==> src/rtl/spi_txn_arbiter_if.sv <==
// Bundled requester, response, config and SPI-master signals of the transaction arbiter.
// The slave view belongs to the arbiter; the master view drives it.
interface spi_txn_arbiter_if #(
    parameter int NUM_REQ       = 4,
    parameter int CLK_DIV_WIDTH = 8
);
    logic [NUM_REQ-1:0]       req_valid;
    logic [8*NUM_REQ-1:0]     req_data;
    logic [NUM_REQ-1:0]       req_lock;
    logic [NUM_REQ-1:0]       req_ready;
    logic                     rsp_valid;
    logic                     rsp_ready;
    logic [7:0]               rsp_data;
    logic [2:0]               rsp_id;
    logic                     rsp_err;
    logic                     cfg_we;
    logic [2:0]               cfg_idx;
    logic [1:0]               cfg_mode;
    logic [CLK_DIV_WIDTH-1:0] cfg_div;
    logic [1:0]               cfg_cs;
    logic                     m_start;
    logic [7:0]               m_data_tx;
    logic [1:0]               m_cpol_cpha;
    logic [CLK_DIV_WIDTH-1:0] m_clk_div;
    logic [1:0]               m_cs_select;
    logic                     m_busy;
    logic                     m_done;
    logic [7:0]               m_data_rx;

    modport slave (
        input  req_valid, req_data, req_lock, rsp_ready,
        input  cfg_we, cfg_idx, cfg_mode, cfg_div, cfg_cs,
        input  m_busy, m_done, m_data_rx,
        output req_ready, rsp_valid, rsp_data, rsp_id, rsp_err,
        output m_start, m_data_tx, m_cpol_cpha, m_clk_div, m_cs_select
    );

    modport master (
        output req_valid, req_data, req_lock, rsp_ready,
        output cfg_we, cfg_idx, cfg_mode, cfg_div, cfg_cs,
        output m_busy, m_done, m_data_rx,
        input  req_ready, rsp_valid, rsp_data, rsp_id, rsp_err,
        input  m_start, m_data_tx, m_cpol_cpha, m_clk_div, m_cs_select
    );
endinterface

==> src/rtl/spi_txn_arbiter.sv <==
// Round-robin arbiter serialising per-requester SPI byte transactions onto one SPI master,
// with per-requester mode/divider/chip-select, locked bursts and a completion timeout.
module spi_txn_arbiter #(
    parameter int NUM_REQ       = 4,
    parameter int CLK_DIV_WIDTH = 8,
    parameter int TIMEOUT       = 4096
) (
    input logic              clk,
    input logic              reset,
    spi_txn_arbiter_if.slave bus
);
    localparam int TW = $clog2(TIMEOUT) + 1;

    typedef enum logic [2:0] {IDLE, ISSUE, WAIT_DONE, RESP, ERR} state_t;
    state_t state_reg, state_next;

    logic [TW-1:0]            timer_reg;
    logic [2:0]               last_grant_reg, winner_reg;
    logic [NUM_REQ-1:0]       win_onehot_reg;
    logic [7:0]               tx_reg, rx_reg;
    logic [1:0]               m_mode_reg, m_cs_reg;
    logic [CLK_DIV_WIDTH-1:0] m_div_reg;

    logic [NUM_REQ-1:0] upper_mask, upper_req, pick_vec, pick_onehot, sel_onehot;
    logic [NUM_REQ-1:0] req_ready_next;
    logic               grant_new, grant_cont, m_start_next, lock_hit, handshake;

    logic [2:0]               idx_chain  [NUM_REQ+1];
    logic [7:0]               data_chain [NUM_REQ+1];
    logic [1:0]               mode_chain [NUM_REQ+1];
    logic [1:0]               cs_chain   [NUM_REQ+1];
    logic [CLK_DIV_WIDTH-1:0] div_chain  [NUM_REQ+1];

    assign idx_chain[0]  = '0;
    assign data_chain[0] = '0;
    assign mode_chain[0] = '0;
    assign cs_chain[0]   = '0;
    assign div_chain[0]  = '0;

    // Requesters above last_grant take priority; otherwise wrap to the lowest valid one.
    assign upper_req   = bus.req_valid & upper_mask;
    assign pick_vec    = (|upper_req) ? upper_req : bus.req_valid;
    assign pick_onehot = pick_vec & (-pick_vec);
    assign sel_onehot  = (state_reg == IDLE) ? pick_onehot : win_onehot_reg;
    assign lock_hit    = |(win_onehot_reg & bus.req_lock & bus.req_valid);
    assign handshake   = bus.rsp_valid && bus.rsp_ready;

    generate
        for (genvar gi = 0; gi < NUM_REQ; gi++) begin : g_req
            logic [1:0]               mode_reg;
            logic [CLK_DIV_WIDTH-1:0] div_reg;
            logic [1:0]               cs_reg;

            always_ff @(posedge clk or posedge reset) begin
                if (reset) begin
                    mode_reg <= 2'b00;
                    div_reg  <= CLK_DIV_WIDTH'(2);
                    cs_reg   <= 2'(gi % 4);
                end else if (bus.cfg_we && bus.cfg_idx == 3'(gi)) begin
                    mode_reg <= bus.cfg_mode;
                    div_reg  <= bus.cfg_div;
                    cs_reg   <= bus.cfg_cs;
                end
            end

            assign upper_mask[gi]   = (3'(gi) > last_grant_reg);
            assign idx_chain[gi+1]  = idx_chain[gi]  | (sel_onehot[gi] ? 3'(gi) : 3'd0);
            assign data_chain[gi+1] = data_chain[gi] | (sel_onehot[gi] ? bus.req_data[8*gi +: 8] : 8'h00);
            assign mode_chain[gi+1] = mode_chain[gi] | (sel_onehot[gi] ? mode_reg : 2'b00);
            assign cs_chain[gi+1]   = cs_chain[gi]   | (sel_onehot[gi] ? cs_reg : 2'b00);
            assign div_chain[gi+1]  = div_chain[gi]  | (sel_onehot[gi] ? div_reg : '0);
        end
    endgenerate

    always_comb begin
        state_next     = state_reg;
        req_ready_next = '0;
        grant_new      = 1'b0;
        grant_cont     = 1'b0;
        m_start_next   = 1'b0;
        case (state_reg)
            IDLE: begin
                if (|bus.req_valid) begin
                    req_ready_next = pick_onehot;
                    grant_new      = 1'b1;
                    state_next     = ISSUE;
                end
            end
            ISSUE: begin
                if (!bus.m_busy) begin
                    m_start_next = 1'b1;
                    state_next   = WAIT_DONE;
                end
            end
            WAIT_DONE: begin
                if (bus.m_done)
                    state_next = RESP;
                else if (timer_reg == TW'(TIMEOUT - 2))
                    state_next = ERR;
            end
            RESP, ERR: begin
                if (bus.rsp_ready) begin
                    // A locked requester keeps chip-select: reissue without re-arbitrating.
                    if (state_reg == RESP && lock_hit) begin
                        req_ready_next = win_onehot_reg;
                        grant_cont     = 1'b1;
                        state_next     = ISSUE;
                    end else begin
                        state_next = IDLE;
                    end
                end
            end
            default: state_next = IDLE;
        endcase
    end

    always_ff @(posedge clk or posedge reset) begin
        if (reset) begin
            state_reg      <= IDLE;
            timer_reg      <= '0;
            last_grant_reg <= 3'(NUM_REQ - 1);
            winner_reg     <= '0;
            win_onehot_reg <= '0;
            tx_reg         <= '0;
            rx_reg         <= '0;
            m_mode_reg     <= 2'b00;
            m_div_reg      <= CLK_DIV_WIDTH'(2);
            m_cs_reg       <= 2'b00;
        end else begin
            state_reg <= state_next;
            timer_reg <= (state_reg == WAIT_DONE) ? timer_reg + 1'b1 : '0;
            if (grant_new) begin
                winner_reg     <= idx_chain[NUM_REQ];
                win_onehot_reg <= pick_onehot;
                m_mode_reg     <= mode_chain[NUM_REQ];
                m_div_reg      <= div_chain[NUM_REQ];
                m_cs_reg       <= cs_chain[NUM_REQ];
            end
            if (grant_new || grant_cont)
                tx_reg <= data_chain[NUM_REQ];
            if (state_reg == WAIT_DONE && bus.m_done)
                rx_reg <= bus.m_data_rx;
            if (handshake)
                last_grant_reg <= winner_reg;
        end
    end

    assign bus.req_ready   = reset ? '0 : req_ready_next;
    assign bus.m_start     = m_start_next;
    assign bus.rsp_valid   = (state_reg == RESP) || (state_reg == ERR);
    assign bus.rsp_err     = (state_reg == ERR);
    assign bus.rsp_data    = (state_reg == ERR) ? 8'h00 : rx_reg;
    assign bus.rsp_id      = winner_reg;
    assign bus.m_data_tx   = tx_reg;
    assign bus.m_cpol_cpha = m_mode_reg;
    assign bus.m_clk_div   = m_div_reg;
    assign bus.m_cs_select = m_cs_reg;
endmodule

==> src/flat_wrapper.sv <==
// flat-port wrapper written by rule: the top's interface ports become plain ports
module spi_txn_arbiter_flat 
#(
    parameter int NUM_REQ       = 4,
    parameter int CLK_DIV_WIDTH = 8,
    parameter int TIMEOUT       = 4096
)
  (clk, reset, bus_req_valid, bus_req_data, bus_req_lock, bus_rsp_ready, bus_cfg_we, bus_cfg_idx, bus_cfg_mode, bus_cfg_div, bus_cfg_cs, bus_m_busy, bus_m_done, bus_m_data_rx, bus_req_ready, bus_rsp_valid, bus_rsp_data, bus_rsp_id, bus_rsp_err, bus_m_start, bus_m_data_tx, bus_m_cpol_cpha, bus_m_clk_div, bus_m_cs_select);
  spi_txn_arbiter_if #(.NUM_REQ(NUM_REQ), .CLK_DIV_WIDTH(CLK_DIV_WIDTH)) bus_i ();
  input logic clk;
  input logic reset;
  input wire logic [$bits(bus_i.req_valid)-1:0] bus_req_valid;
  input wire logic [$bits(bus_i.req_data)-1:0] bus_req_data;
  input wire logic [$bits(bus_i.req_lock)-1:0] bus_req_lock;
  input wire logic [$bits(bus_i.rsp_ready)-1:0] bus_rsp_ready;
  input wire logic [$bits(bus_i.cfg_we)-1:0] bus_cfg_we;
  input wire logic [$bits(bus_i.cfg_idx)-1:0] bus_cfg_idx;
  input wire logic [$bits(bus_i.cfg_mode)-1:0] bus_cfg_mode;
  input wire logic [$bits(bus_i.cfg_div)-1:0] bus_cfg_div;
  input wire logic [$bits(bus_i.cfg_cs)-1:0] bus_cfg_cs;
  input wire logic [$bits(bus_i.m_busy)-1:0] bus_m_busy;
  input wire logic [$bits(bus_i.m_done)-1:0] bus_m_done;
  input wire logic [$bits(bus_i.m_data_rx)-1:0] bus_m_data_rx;
  output wire logic [$bits(bus_i.req_ready)-1:0] bus_req_ready;
  output wire logic [$bits(bus_i.rsp_valid)-1:0] bus_rsp_valid;
  output wire logic [$bits(bus_i.rsp_data)-1:0] bus_rsp_data;
  output wire logic [$bits(bus_i.rsp_id)-1:0] bus_rsp_id;
  output wire logic [$bits(bus_i.rsp_err)-1:0] bus_rsp_err;
  output wire logic [$bits(bus_i.m_start)-1:0] bus_m_start;
  output wire logic [$bits(bus_i.m_data_tx)-1:0] bus_m_data_tx;
  output wire logic [$bits(bus_i.m_cpol_cpha)-1:0] bus_m_cpol_cpha;
  output wire logic [$bits(bus_i.m_clk_div)-1:0] bus_m_clk_div;
  output wire logic [$bits(bus_i.m_cs_select)-1:0] bus_m_cs_select;
  assign bus_i.req_valid = bus_req_valid;
  assign bus_i.req_data = bus_req_data;
  assign bus_i.req_lock = bus_req_lock;
  assign bus_i.rsp_ready = bus_rsp_ready;
  assign bus_i.cfg_we = bus_cfg_we;
  assign bus_i.cfg_idx = bus_cfg_idx;
  assign bus_i.cfg_mode = bus_cfg_mode;
  assign bus_i.cfg_div = bus_cfg_div;
  assign bus_i.cfg_cs = bus_cfg_cs;
  assign bus_i.m_busy = bus_m_busy;
  assign bus_i.m_done = bus_m_done;
  assign bus_i.m_data_rx = bus_m_data_rx;
  assign bus_req_ready = bus_i.req_ready;
  assign bus_rsp_valid = bus_i.rsp_valid;
  assign bus_rsp_data = bus_i.rsp_data;
  assign bus_rsp_id = bus_i.rsp_id;
  assign bus_rsp_err = bus_i.rsp_err;
  assign bus_m_start = bus_i.m_start;
  assign bus_m_data_tx = bus_i.m_data_tx;
  assign bus_m_cpol_cpha = bus_i.m_cpol_cpha;
  assign bus_m_clk_div = bus_i.m_clk_div;
  assign bus_m_cs_select = bus_i.m_cs_select;
  spi_txn_arbiter #(.NUM_REQ(NUM_REQ), .CLK_DIV_WIDTH(CLK_DIV_WIDTH), .TIMEOUT(TIMEOUT)) u_core (.clk(clk), .reset(reset), .bus(bus_i));
endmodule
==> config.mk <==
export PLATFORM = ihp-sg13g2
export DESIGN_NAME = spi_txn_arbiter_flat
export DESIGN_NICKNAME = d
export VERILOG_FILES = /design/src/rtl/spi_txn_arbiter_if.sv /design/src/rtl/spi_txn_arbiter.sv /design/src/flat_wrapper.sv
export SDC_FILE = /design/constraint.sdc
export NUM_CORES = 1
export LEC_CHECK = 0
export CORE_AREA = 17 17 176 179
export CTS_BUF_LIST = sg13g2_buf_4 sg13g2_buf_8
export DETAILED_ROUTE_END_ITERATION = 8
export DIE_AREA = 0 0 193 196
export DONT_BUFFER_PORTS = 1
export MAX_ROUTING_LAYER = Metal4
export SYNTH_ARGS = -nofsm -noshare
export SYNTH_HDL_FRONTEND = slang
export SYNTH_SLANG_ARGS = --single-unit
==> constraint.sdc <==
create_clock -name clk -period 2.9 [get_ports clk]
set_input_delay 0.145 -clock clk [delete_from_list [all_inputs] [get_ports clk]]
set_output_delay 0.145 -clock clk [all_outputs]
set_load 0.05 [all_outputs]
## After elaboration in Yosys (flattened, before gate mapping)

Index checks and enable logic that the tools add are counted.

- Register bits: 102
- Input bits: 69
- Logic and storage cells: 115
- Output and inout port bits: 38

- Bitwise logic cells: 18
- Add/subtract/negate cells: 2
- Reductions and logical operators: 16
- Equality and inequality tests: 12
- Multiplexer cells: 42
- $lt $le $gt $ge: 3

Operator list:

| cell | count |
|---|---|
| $mux W8 | 9 |
| $or A8 B8 Y8 | 6 |
| $mux W4 | 6 |
| $mux W2 | 10 |
| $and A4 B4 Y4 | 4 |
| $mux W3 | 5 |
| $add A13 B1 Y13 const B | 1 |
| $eq A13 B12 Y1 const B | 1 |
| $mux W13 | 1 |
| $eq A3 B2 Y1 const B | 4 |
| $or A2 B2 Y2 | 6 |
| $pmux W3 S4 | 1 |
| $reduce_or A4 Y1 | 3 |
| $mux W1 | 9 |
| $pmux W4 S2 | 1 |
| $logic_and A1 B1 Y1 | 7 |
| $eq A3 B1 Y1 const B | 2 |
| $gt A2 B3 Y1 const A | 2 |
| $logic_not A3 Y1 | 2 |
| $ne A2 B2 Y1 const B | 3 |
| $or A3 B3 Y3 | 2 |
| $neg A4 Y4 | 1 |
| $reduce_and A4 Y1 | 1 |
| $eq A3 B3 Y1 const B | 1 |
| 4 further kinds | 5 |

## Depth between registers and ports, before layout

Gate-level depths: netlist of the first run.

- Depth in word-level cells: 11
- Mapped depth: 10

## Least setup slack after synthesis of the first run

No wires, ideal clock.

- Path kind: flip-flop to flip-flop
- From: reg u_core.state_reg[0]
- To: reg u_core.state_reg[1]
- Required time: 2773 ps
- Cell stages (with the launch flop): 4
- Period minus slack after synthesis: 1333 ps
- Data arrival time: 1206 ps
- Path slack: 1567 ps
- Setup time: 127 ps
- Cells stage by stage: dfrbpq_1 inv_1 nor4_1 a21o_1

- Cells in the longest elaborated chain, start to end: 4
- Elaborated cells between the ends (all ways): 12
- Those cells by class: 8 x eq/ne; 1 x mux; 3 x reduce/logical

RTL lines:

| what | RTL line | text |
|---|---|---|
| start: declaration | spi_txn_arbiter.sv:15 | `state_t state_reg, state_next;` |
| start signal: assignment | spi_txn_arbiter.sv:130 | `state_reg <= state_next;` |
| $eq A3 B3 Y1 / $eq A3 B2 Y1 (equally long branches) | spi_txn_arbiter.sv:81 | `case (state_reg)` |
| $reduce_or A2 Y1 | spi_txn_arbiter.sv:81 |  |
| $ne A2 B2 Y1 (no line) | n/a |  |
| $reduce_and A4 Y1 (no line) | n/a |  |

Several ways; a longest one is shown, not always the timed one.
A chain may end at the register's enable or synchronous reset.

## Final worst setup path of the first run

- From: reg u_core.last_grant_reg[1]
- To: out bus_req_ready[0]

- Cells in the longest elaborated chain, start to end: 9
- Elaborated cells between the ends (all ways): 11
- Those cells by class: 1 x add/sub; 3 x order compare; 4 x mux; 2 x bitwise; 1 x reduce/logical

RTL lines:

| what | RTL line | text |
|---|---|---|
| start: declaration | spi_txn_arbiter.sv:18 | `logic [2:0] last_grant_reg, winner_reg;` |
| start signal: assignment | spi_txn_arbiter.sv:121 | `last_grant_reg <= 3'(NUM_REQ - 1);` |
| start signal: assignment | spi_txn_arbiter.sv:144 | `last_grant_reg <= winner_reg;` |
| $gt A1 B3 Y1 / $gt A2 B3 Y1 (equally long branches) | spi_txn_arbiter.sv:66 | `assign upper_mask[gi] = (3'(gi) > last_grant_reg);` |
| $and A4 B4 Y4 * | spi_txn_arbiter.sv:41 | `assign upper_req = bus.req_valid & upper_mask;` |
| $reduce_or A4 Y1 * | spi_txn_arbiter.sv:42 | `assign pick_vec = (\|upper_req) ? upper_req : bus.req_valid;` |
| $mux W4 * | spi_txn_arbiter.sv:42 |  |
| $neg A4 Y4 | spi_txn_arbiter.sv:43 | `assign pick_onehot = pick_vec & (-pick_vec);` |
| $and A4 B4 Y4 * | spi_txn_arbiter.sv:43 |  |
| $mux W4 * | spi_txn_arbiter.sv:83 | `if (\|bus.req_valid) begin` |
| $pmux W4 S2 * | spi_txn_arbiter.sv:81 |  |
| $mux W4 * | spi_txn_arbiter.sv:148 | `assign bus.req_ready = reset ? '0 : req_ready_next;` |
| end: declaration | flat_wrapper.sv:24 | `output wire logic [$bits(bus_i.req_ready)-1:0] bus_req_ready;` |

Mark *: on every way between the ends. The rest lies on a longest branch, timed or not.

==> impl_metrics.py, run 1 <==
metrics = {
    "route": {
        "drt-total-wl_um": 17000,
        "ant_nets": 0,
        "wl_per_cell_um": 34.1,
        "wl_metal2_um": 8970,
        "drt_iter0_markers": 191,
        "wl_metal3_um": 7720,
        "drc": 0,
        "vias": 3436,
        "wl_metal4_um": 282,
        "firstDrtPassIters": 4,
        "highest_layer": "Metal4",
        "viasPerCell": 6.90,
    },
    "critical_path": {
        "cp_slowest_cell": "a221oi_1",
        "end_kind": "output port",
        "cp_max_fo": 8,
        "path_buf_inv": 1,
        "max_stage_delay_ns": 0.55,
        "worstSetupStartpoint": "u_core.last_grant_reg[1]",
        "r2r_slack_ns": 1.15,
        "path_cells": "buf_1 -> or2_1 -> a221oi_1 -> a22oi_1 -> nor2_1",
        "start_kind": "flop",
        "ff2ff_path_depth": 7,
        "crit_path_end": "bus_req_ready[0]",
        "cp.depth": 5,
        "crit_family": "compound AO/OA/AOI/OAI gates",
        "cp.required_ns": 2.76,
        "r2r_start": "u_core.last_grant_reg[1]",
        "arrival_ns": 1.86,
        "crit_type": "reg2out",
        "timing.rr.end": "u_core.bus.m_data_tx[5]",
    },
    "synth": {
        "synth_compound_area_share_pct": 12.2,
        "mappedNetlistArea_mm2": 0.00872,
        "avgSynthCellArea_um2": 19.2,
        "dominantRegCellSynth": "dfrbpq_1",
        "yosys-mux-area-fraction_pct": 10.4,
        "ys_seq_elements": 100,
        "synthCells": 455,
        "yosys.area_share.xor_xnor_pct": 1.67,
        "synth_cell_types": 33,
        "synth-simple-area-share_pct": 13.3,
        "synth_top_area_share_pct": 56.2,
        "synth_comb_area_leader": "simple AND/OR/NAND/NOR gates",
        "synth_nets": 524,
        "yosys_warnings": 1,
        "ys_top_cells_by_area": "dfrbpq_1 56%, mux2_1 10%, a221oi_1 3.5%, a21oi_1 3.2%, a22oi_1 2.9%",
        "ys_seq_area_share_pct": 56.2,
        "yosys.area.top_type": "dfrbpq_1",
    },
    "power": {
        "peakVddDrop_uv": 7130,
        "p_comb_share_pct": 23.0,
        "leakagePower_nw": 1040,
        "power_frac_clock_pct": 16.6,
        "swShare_pct": 30.3,
        "switchingPower_mw": 1.43,
        "internal_power_mw": 3.30,
        "p_seq_share_pct": 60.4,
        "p_per_area_mw_per_mm2": 514,
    },
    "clocking": {
        "cts.sinks": 100,
        "cts_root_buf": "buf_8",
        "clock_latency_ns": 0.23,
        "postCtsSetupBuffers": 0,
        "tritoncts.num_buffers": 17,
        "clockBufferDepth": 2,
        "post_cts_resized": 0,
        "path_clk_slew_ns": 0.03,
        "cts_tree": "built",
        "htreeDepth": 4,
        "postCtsHoldBufs": 4,
    },
    "outcome": {
        "violations": "fanout limit",
        "outcome": "finished, violations left",
    },
    "timing": {
        "drv_slew": 0,
        "hold_viol_final": 0,
        "fmax_mhz": 498,
        "max_slew.worst_pin.slew_ns": 0.681,
        "period_share_pct": 69.2,
        "drv_fanout": 1,
        "finalSetupViolations": 0,
        "rsz0062_at_grt": "false",
        "slew_headroom_pct": 72.8,
        "fin_crit_ns": 2.01,
        "skew_ns": 0.00382,
        "fin_setup_tns_ns": 0,
        "hold_ws_ns": 0.0243,
    },
    "placement": {
        "hpwlAfterDp_um": 13400,
        "gp_congestion": 0.604,
        "portBuffers": 0,
    },
    "floorplanning": {
        "fp.dieH_um": 196,
        "io-pin-count": 107,
        "start_util_pct": 34.7,
        "tap_cells": 0,
        "coreArea_mm2": 0.0251,
        "die_w_um": 193,
        "die-area_mm2": 0.0378,
        "rows": 42,
    },
    "cells_and_area": {
        "areaGrowthSynthToFinish_pct": 5.49,
        "largest_reg_flops": 32,
        "drive_gt1_share_pct": 4.22,
        "nets": 557,
        "diodes": 0,
    },
    "grt": {
        "antenna_found_initial": 0,
        "grt_pass1_vias": 3566,
        "overflow": 0,
        "grt_usage_pct": 8.36,
        "grt_max_degree": 17,
        "grt_pass1_wl_um": 25800,
    },
    "flow_run": {
        "maxCapViolCount": 0,
    },
    "min_path": {
        "worstHoldStart": "bus_req_valid[3]",
        "hp-class": "in2reg",
    },
}
[synth_stat cells (2+ instances only)]
cell type,number
buf_1,10
a221oi_1,21
dfrbpq_1,100
nor2b_1,12
nand3_1,12
buf_2,10
xor2_1,4
nor2_1,29
a21o_1,7
o21ai_1,15
nand4_1,5
mux2_1,50
buf_4,8
xnor2_1,6
and4_1,3
buf_8,3
and2_1,27
nand2_1,23
nand2b_1,9
inv_1,35
a22oi_1,23
or2_1,2
a21oi_1,31
[power by group through the flow]
stage	Sequential (mW)	Clock [mW]	Combinational [mW]
floorplan	2.79	0	0.959
global placement	2.88	0	1.05
global route	2.90	0.850	1.21
detailed placement	2.89	0	1.08
finish	2.86	0.784	1.09
CTS	2.87	0.799	1.09
[per-stage QoR]
stage | setup slack [ns] | power (mW) | cells | utilization, % | area, um^2
2_1_floorplan | 0.825 | 3.75 | 455 | - | 8720
3_3_place_gp | 1.28 | 3.93 | 465 | 34.5 | 8670
3_5_place_dp | 1.14 | 3.97 | 465 | 34.5 | 8670
4_1_cts | 0.877 | 4.76 | 498 | 36.6 | 9200
5_1_grt | 0.729 | 4.96 | 498 | 36.6 | 9200
6_report | 0.894 | 4.73 | 498 | 36.6 | 9200
[logic make-up after synthesis]
group | count (synthesis)
AOI/OAI and AO/OA | 97
xor gates and xnor gates | 10
buffers and inverters | 66
DFF | 100
muxes | 50
other | 1
and+or+nand+nor | 131
[how the worst min path moves through the flow]
stage	end	depth (start not counted)
floorplan	u_core.g_req[1].div_reg[1]	1
global placement	u_core.g_req[0].div_reg[1]	1
detailed placement	u_core.g_req[0].div_reg[1]	1
CTS	u_core.bus.rsp_id[0]	2
global route	u_core.rx_reg[7]	1
finish	u_core.bus.rsp_id[0]	2
[routing by layer]
metal   vias to the layer above  track usage [%]
Metal4                        0                0
Metal3                       67             9.96
Metal2                     1633             14.7
Metal1                     1736                -
Metal5                        -                -
[cell usage in the layout, fill, tap and decap left out, drive strengths merged]
cell type,instances
a21o,7
a21oi,31
a221oi,21
a22oi,23
and2,27
and4,3
buf,58
dfrbpq,100
dlygate4sd3,4
inv,47
mux2,50
nand2,24
nand2b,9
nand3,12
nand3b,1
nand4,5
nor2,30
nor2b,12
nor3,2
nor4,2
o21ai,15
or2,2
or3,1
or4,1
tielo,1
xnor2,6
xor2,4
[final cells by class]
type	instances	area, um^2
multi-input cells	288	3270
inverters	35	191
fillers	1587	16000
tie cells	1	7.26
repair buffers	45	363
clock inverters	12	65.3
clock buffers	17	401
flip-flops and latches	100	4900
Note: power is estimated with default switching activity, not from simulation.
==> run 2, diff against run 1 <==
==> constraint.sdc (replaced) <==
create_clock -name clk -period 2 [get_ports clk]
set_input_delay 0.1 -clock clk [delete_from_list [all_inputs] [get_ports clk]]
set_output_delay 0.1 -clock clk [all_outputs]
set_load 0.05 [all_outputs]
==> run 2 against run 1 <==
Against the previous run: sequential power increased by 45%; total power increased by 46%; worst hold slack got worse by 0.013 ns; critical path depth increased by 2; the flow still finishes with violations (fanout limit); critical path type is now reg2reg; largest cell class unchanged; combinational power increased by 51%; routed wire length increased by 1.5%.
==> impl_metrics.py, run 2 (same netlist as run 1, synthesis figures left out) <==
metrics = {
    "critical_path": {
        "start_kind": "flop",
        "path_cells": "buf_1 -> nand3b_1 -> nand3_1 -> o21ai_1 -> buf_2 -> a221oi_1 -> a22oi_1",
        "max_stage_delay_ns": 0.43,
        "cp_slowest_cell": "o21ai_1",
        "arrival_ns": 1.70,
        "end_kind": "flop",
        "crit_type": "reg2reg",
        "r2r_slack_ns": 0.40,
        "ff2ff_path_depth": 7,
        "r2r_start": "u_core.last_grant_reg[1]",
        "worstSetupStartpoint": "u_core.last_grant_reg[1]",
        "timing.rr.end": "u_core.bus.m_data_tx[1]",
        "cp.required_ns": 2.10,
        "crit_path_end": "u_core.bus.m_data_tx[1]",
        "cp_max_fo": 8,
    },
    "cells_and_area": {
        "nets": 587,
        "areaGrowthSynthToFinish_pct": 10.7,
        "finalNonFillerCells": 528,
        "drive_gt1_share_pct": 5.49,
        "diodes": 0,
        "largest_reg_flops": 32,
        "layout_common_cells": "100 x dfrbpq_1, 50 x mux2_1, 46 x inv_1",
        "finalInstanceArea_mm2": 0.00965,
        "layout_commonest_cell": "dfrbpq_1",
    },
    "grt": {
        "overflow": 0,
        "grt_pass1_vias": 3660,
        "grt_max_degree": 17,
        "grt_usage_pct": 8.42,
        "antenna_found_initial": 0,
        "grt_pass1_wl_um": 26200,
    },
    "timing": {
        "period_share_pct": 80.1,
        "fin_setup_tns_ns": 0,
        "skew_ns": 0.00360,
        "hold_viol_final": 0,
        "slew_headroom_pct": 79.7,
        "rsz0062_at_grt": "false",
        "fin_crit_ns": 1.60,
        "drv_slew": 0,
        "setup_ws_ns": 0.398,
        "max_slew.worst_pin.slew_ns": 0.508,
        "fmax_mhz": 624,
        "drv_fanout": 1,
        "finalSetupViolations": 0,
    },
    "power": {
        "peakVddDrop_uv": 17200,
        "leakagePower_nw": 1020,
        "p_per_area_mw_per_mm2": 717,
    },
    "route": {
        "vias": 3515,
        "ant_nets": 0,
        "viasPerCell": 6.66,
        "wl_per_cell_um": 32.6,
        "drc": 0,
        "drt-total-wl_um": 17200,
        "firstDrtPassIters": 4,
        "drt_iter0_markers": 209,
    },
    "clocking": {
        "tritoncts.num_buffers": 17,
        "clock_latency_ns": 0.23,
        "cts_tree": "built",
        "postCtsSetupBuffers": 0,
        "cts.sinks": 100,
        "path_clk_slew_ns": 0.03,
        "clockBufferDepth": 2,
        "htreeDepth": 4,
        "cts_root_buf": "buf_8",
    },
    "floorplanning": {
        "tap_cells": 0,
        "die-area_mm2": 0.0378,
        "start_util_pct": 34.7,
        "io-pin-count": 107,
        "fp.dieH_um": 196,
        "rows": 42,
        "die_w_um": 193,
        "coreArea_mm2": 0.0251,
    },
    "min_path": {
        "hp-class": "in2reg",
    },
    "placement": {
        "portBuffers": 0,
        "place_area_mm2": 0.00873,
        "dpl.cell_count": 471,
        "place_ws_ns": 0.373,
        "hpwlAfterDp_um": 13300,
        "gp_congestion": 0.606,
    },
    "outcome": {
        "violations": "fanout limit",
        "outcome": "finished, violations left",
    },
    "flow_run": {
        "maxCapViolCount": 0,
    },
}
[run 2: cell types whose count changed in the layout (fill, tap and decap cells not counted), sizes merged]
| cell | change |
|---|---|
| buf | +6 |
| dlygate4sd3 | +24 |
[run 2: worst min path at each step]
| stage | end | slack [ns] | cells past startpoint | start |
|---|---|---|---|---|
| 6_report | u_core.g_req[0].cs_reg[0] | 0.01 | 1 | bus_cfg_cs[0] |
| 5_1_grt | u_core.g_req[0].cs_reg[0] | 0.0002 | 1 | bus_cfg_cs[0] |
| 4_1_cts | u_core.bus.m_data_tx[3] | 0.0006 | 2 | bus_req_data[27] |
| 3_5_place_dp | u_core.g_req[2].div_reg[1] | 0.18 | 1 | bus_cfg_div[1] |
| 3_3_place_gp | u_core.g_req[2].div_reg[1] | 0.18 | 1 | bus_cfg_div[1] |
| 2_1_floorplan | u_core.g_req[1].div_reg[1] | 0.17 | 1 | bus_cfg_div[1] |
[run 2: cell type report]
class	instances	area, um^2
fillers	1556	15500
repair buffers	75	816
flip-flops and latches	100	4900
clock inverters	12	65.3
clock buffers	17	401
inverters	35	192
tie cells	1	7.26
multi-input cells	288	3270
[run 2: layer usage]
| layer | GRT usage, % | routed length, um | up-vias |
|---|---|---|---|
| Metal2 | 15.3 | 9500 | 1654 |
| Metal1 | - | - | 1800 |
| Metal4 | 0 | 166 | 0 |
| Metal5 | - | 0 | - |
| Metal3 | 9.64 | 7570 | 61 |
[run 2: stage by stage]
stage	power, mW	util, %	hold slack [ns]
3_5_place_dp	5.78	34.7	0.182
2_1_floorplan	5.43	-	0.172
3_3_place_gp	5.73	34.7	0.177
6_report	6.92	38.4	0.0115
4_1_cts	6.96	38.1	0.000566
5_1_grt	7.24	38.4	0.000228
[run 2: repair_timing]
| item | 4_1_cts | 5_1_grt |
|---|---|---|
| resized for setup | 0 | 0 |
| hold buffers | 24 | 4 |
| setup endpoints to repair | 0 | 0 |
| endpoints found under the hold margin | 54 | 4 |
[run 2: power breakdown]
part | switching [mW] | internal [mW] | total [mW]
logic | 0.976 | 0.676 | 1.65
registers | 0.621 | 3.52 | 4.14
clock network | 0.489 | 0.638 | 1.13
[run 2: worst max-delay path, delay by kind of cell (launching register included)]
family	cells	cell delay, ns
compound gates	3	0.64
buf+inv	2	0.36
flops	1	0.22
simple gates	2	0.25
==> run 3, diff against run 2 <==
--- a/config.mk
+++ b/config.mk
@@ -5,10 +5,11 @@
 export SDC_FILE = /design/constraint.sdc
 export NUM_CORES = 1
 export LEC_CHECK = 0
-export CORE_AREA = 17 17 176 179
+export ABC_AREA = 1
+export CORE_AREA = 17 17 181 184
 export CTS_BUF_LIST = sg13g2_buf_4 sg13g2_buf_8
 export DETAILED_ROUTE_END_ITERATION = 8
-export DIE_AREA = 0 0 193 196
+export DIE_AREA = 0 0 198 201
 export DONT_BUFFER_PORTS = 1
 export MAX_ROUTING_LAYER = Metal4
 export SYNTH_ARGS = -nofsm -noshare
==> constraint.sdc (replaced) <==
create_clock -name clk -period 1.65 [get_ports clk]
set_input_delay 0.0825 -clock clk [delete_from_list [all_inputs] [get_ports clk]]
set_output_delay 0.0825 -clock clk [all_outputs]
set_load 0.05 [all_outputs]
==> run 3 against run 2 <==
Against the previous run: the run still ends with fanout limit unresolved; via count up 18%; synthesized cell count rose by 33%; clock-buffer cell count unchanged; global-route usage rose by 0.40 points; combinational power increased by 60%; clock power up 23%; critical endpoint is now bus_req_ready[1].
==> impl_metrics.py, run 3 <==
metrics = {
    "outcome": {
        "outcome": "finished, violations left",
        "violations": "fanout limit",
    },
    "timing": {
        "slew_headroom_pct": 81.5,
        "period_share_pct": 94.6,
        "finalSetupViolations": 0,
        "skew_ns": 0.00398,
        "fin_crit_ns": 1.56,
        "hold_ws_ns": 0.0225,
        "max_slew.worst_pin.slew_ns": 0.463,
        "hold_viol_final": 0,
        "rsz0062_at_grt": "true",
        "fmax_mhz": 641,
        "drv_fanout": 1,
        "drv_slew": 0,
    },
    "critical_path": {
        "r2r_slack_ns": 0.12,
        "end_kind": "output port",
        "start_kind": "flop",
        "arrival_ns": 1.48,
        "cp_max_fo": 6,
        "crit_type": "reg2out",
        "cp.required_ns": 1.57,
    },
    "route": {
        "firstDrtPassIters": 4,
        "ant_nets": 0,
        "wl_per_cell_um": 27.5,
        "drc": 0,
        "viasPerCell": 6.10,
        "drt_iter0_markers": 193,
        "drt-total-wl_um": 18700,
        "vias": 4151,
    },
    "synth": {
        "mappedNetlistArea_mm2": 0.00924,
        "dominantRegCellSynth": "dfrbpq_1",
        "avgSynthCellArea_um2": 15.3,
        "yosysMostFrequentCell": "nand2_1",
        "synth_cell_types": 28,
        "synth_nets": 672,
        "ys_seq_area_share_pct": 53.0,
        "synth_common_cells": "161 x nand2_1, 100 x dfrbpq_1, 61 x o21ai_1",
        "yosys_warnings": 1,
        "ys_top_cells_by_area": "dfrbpq_1 53%, nand2_1 13%, o21ai_1 6.0%, nor2b_2 3.6%, nand2_2 3.5%",
        "yosys.area.top_type": "dfrbpq_1",
        "synth_top_area_share_pct": 53.0,
        "synthCells": 603,
        "ys_seq_elements": 100,
    },
    "placement": {
        "hpwlAfterDp_um": 14700,
        "gp_congestion": 0.614,
        "portBuffers": 0,
    },
    "grt": {
        "grt_max_degree": 17,
        "grt_pass1_vias": 4220,
        "overflow": 0,
        "antenna_found_initial": 0,
        "grt_usage_pct": 8.82,
        "grt_pass1_wl_um": 28600,
    },
    "cells_and_area": {
        "diodes": 0,
        "drive_gt1_share_pct": 13.5,
        "largest_reg_flops": 32,
        "layout_commonest_cell": "nand2_1",
        "layout_common_cells": "160 x nand2_1, 100 x dfrbpq_1, 61 x o21ai_1",
        "areaGrowthSynthToFinish_pct": 9.52,
        "nets": 740,
    },
    "flow_run": {
        "maxCapViolCount": 0,
    },
    "floorplanning": {
        "tap_cells": 0,
        "coreArea_mm2": 0.0266,
        "rows": 43,
        "die_w_um": 198,
        "io-pin-count": 107,
        "die-area_mm2": 0.0398,
        "start_util_pct": 34.7,
        "fp.dieH_um": 201,
    },
    "clocking": {
        "clockBufferDepth": 2,
        "path_clk_slew_ns": 0.03,
        "cts_tree": "built",
        "tritoncts.num_buffers": 17,
        "cts.sinks": 100,
        "cts_root_buf": "buf_8",
        "clock_latency_ns": 0.23,
        "htreeDepth": 4,
    },
    "min_path": {
        "hp-class": "in2reg",
    },
    "power": {
        "total_power_mw": 9.01,
        "p_per_area_mw_per_mm2": 890,
        "peakVddDrop_uv": 22700,
        "leakagePower_nw": 1080,
    },
}
-- run 3: cell types whose count changed after synthesis, sizes merged, moves of 21 or more --
cell | previous run | this run
a22oi | 23 | 0
o21ai | 15 | 61
nand2 | 24 | 191
nor2b | 12 | 52
a221oi | 21 | 0
and2 | 27 | 2
mux2 | 50 | 7
-- run 3: per-stage QoR --
| step | util, % | area [um^2] | setup slack (ns) | TNS [ns] | instances |
|---|---|---|---|---|---|
| 4_1_cts | 37.9 | 10100 | 0.0119 | 0 | 679 |
| 3_3_place_gp | 35.4 | 9420 | 0.134 | 0 | 638 |
| 3_5_place_dp | 35.4 | 9420 | 0.111 | 0 | 638 |
| 5_1_grt | 38.1 | 10100 | -0.0383 | -0.0905 | 681 |
| 6_report | 38.1 | 10100 | 0.0892 | 0 | 681 |
| 2_1_floorplan | - | 9250 | 0.282 | 0 | 603 |
-- run 3: final timing paths --
check / cells after the start / end / start
worst max-delay path: 7 / bus_req_ready[1] / u_core.state_reg[0]
worst min-delay path: 2 / u_core.g_req[3].div_reg[0] / bus_cfg_div[0]
worst max register to register: 9 / u_core.bus.m_data_tx[2] / u_core.state_reg[0]
worst min register to register: 2 / u_core.g_req[3].div_reg[1] / u_core.g_req[3].div_reg[1]
max in group asynchronous: 3 / u_core.bus.m_data_tx[7] / reset
min in group asynchronous: 1 / u_core.g_req[3].div_reg[6] / reset
-- run 3: logic make-up after synthesis --
logic type / synth area share [%]
DFF: 53.0
buffers and inverters: 5.65
muxes: 1.37
other: 0.0785
and+or+nand+nor: 31.2
AOI/OAI and AO/OA: 8.73
-- run 3: critical path, stage by stage (launching register included) --
cell	delay [ns]
dfrbpq_1	0.22
nor3_2	0.19
inv_4	0.08
nor2_2	0.10
buf_1	0.15
nand3_1	0.18
a21oi_1	0.16
buf_4	0.17
-- run 3: area by class of cell --
| class | count | area, um^2 |
|---|---|---|
| multi-input cells | 431 | 3820 |
| clock inverters | 12 | 65.3 |
| repair buffers | 71 | 653 |
| fillers | 1697 | 16500 |
| flip-flops and latches | 100 | 4900 |
| inverters | 49 | 279 |
| clock buffers | 17 | 401 |
| tie cells | 1 | 7.26 |
-- run 3: repair_timing --
item,CTS,global route
hold buffers,12,1
resized for setup,0,5
endpoints found under the setup margin,0,21
endpoints found under the hold margin,21,1
setup buffers,0,1
-- run 3: report_power, final --
group | internal [mW] | switching, mW
Combinational | 1.05 | 1.59
Clock | 0.773 | 0.619
Sequential | 4.25 | 0.725
Total | 6.07 | 2.94
-- run 3: per-layer routing --
layer	share of wire (%)	wire [um]	track usage (%)
Metal5	0	0	-
Metal4	2.3	427	0.0903
Metal3	43	8110	10.1
Metal2	54	10200	15.9
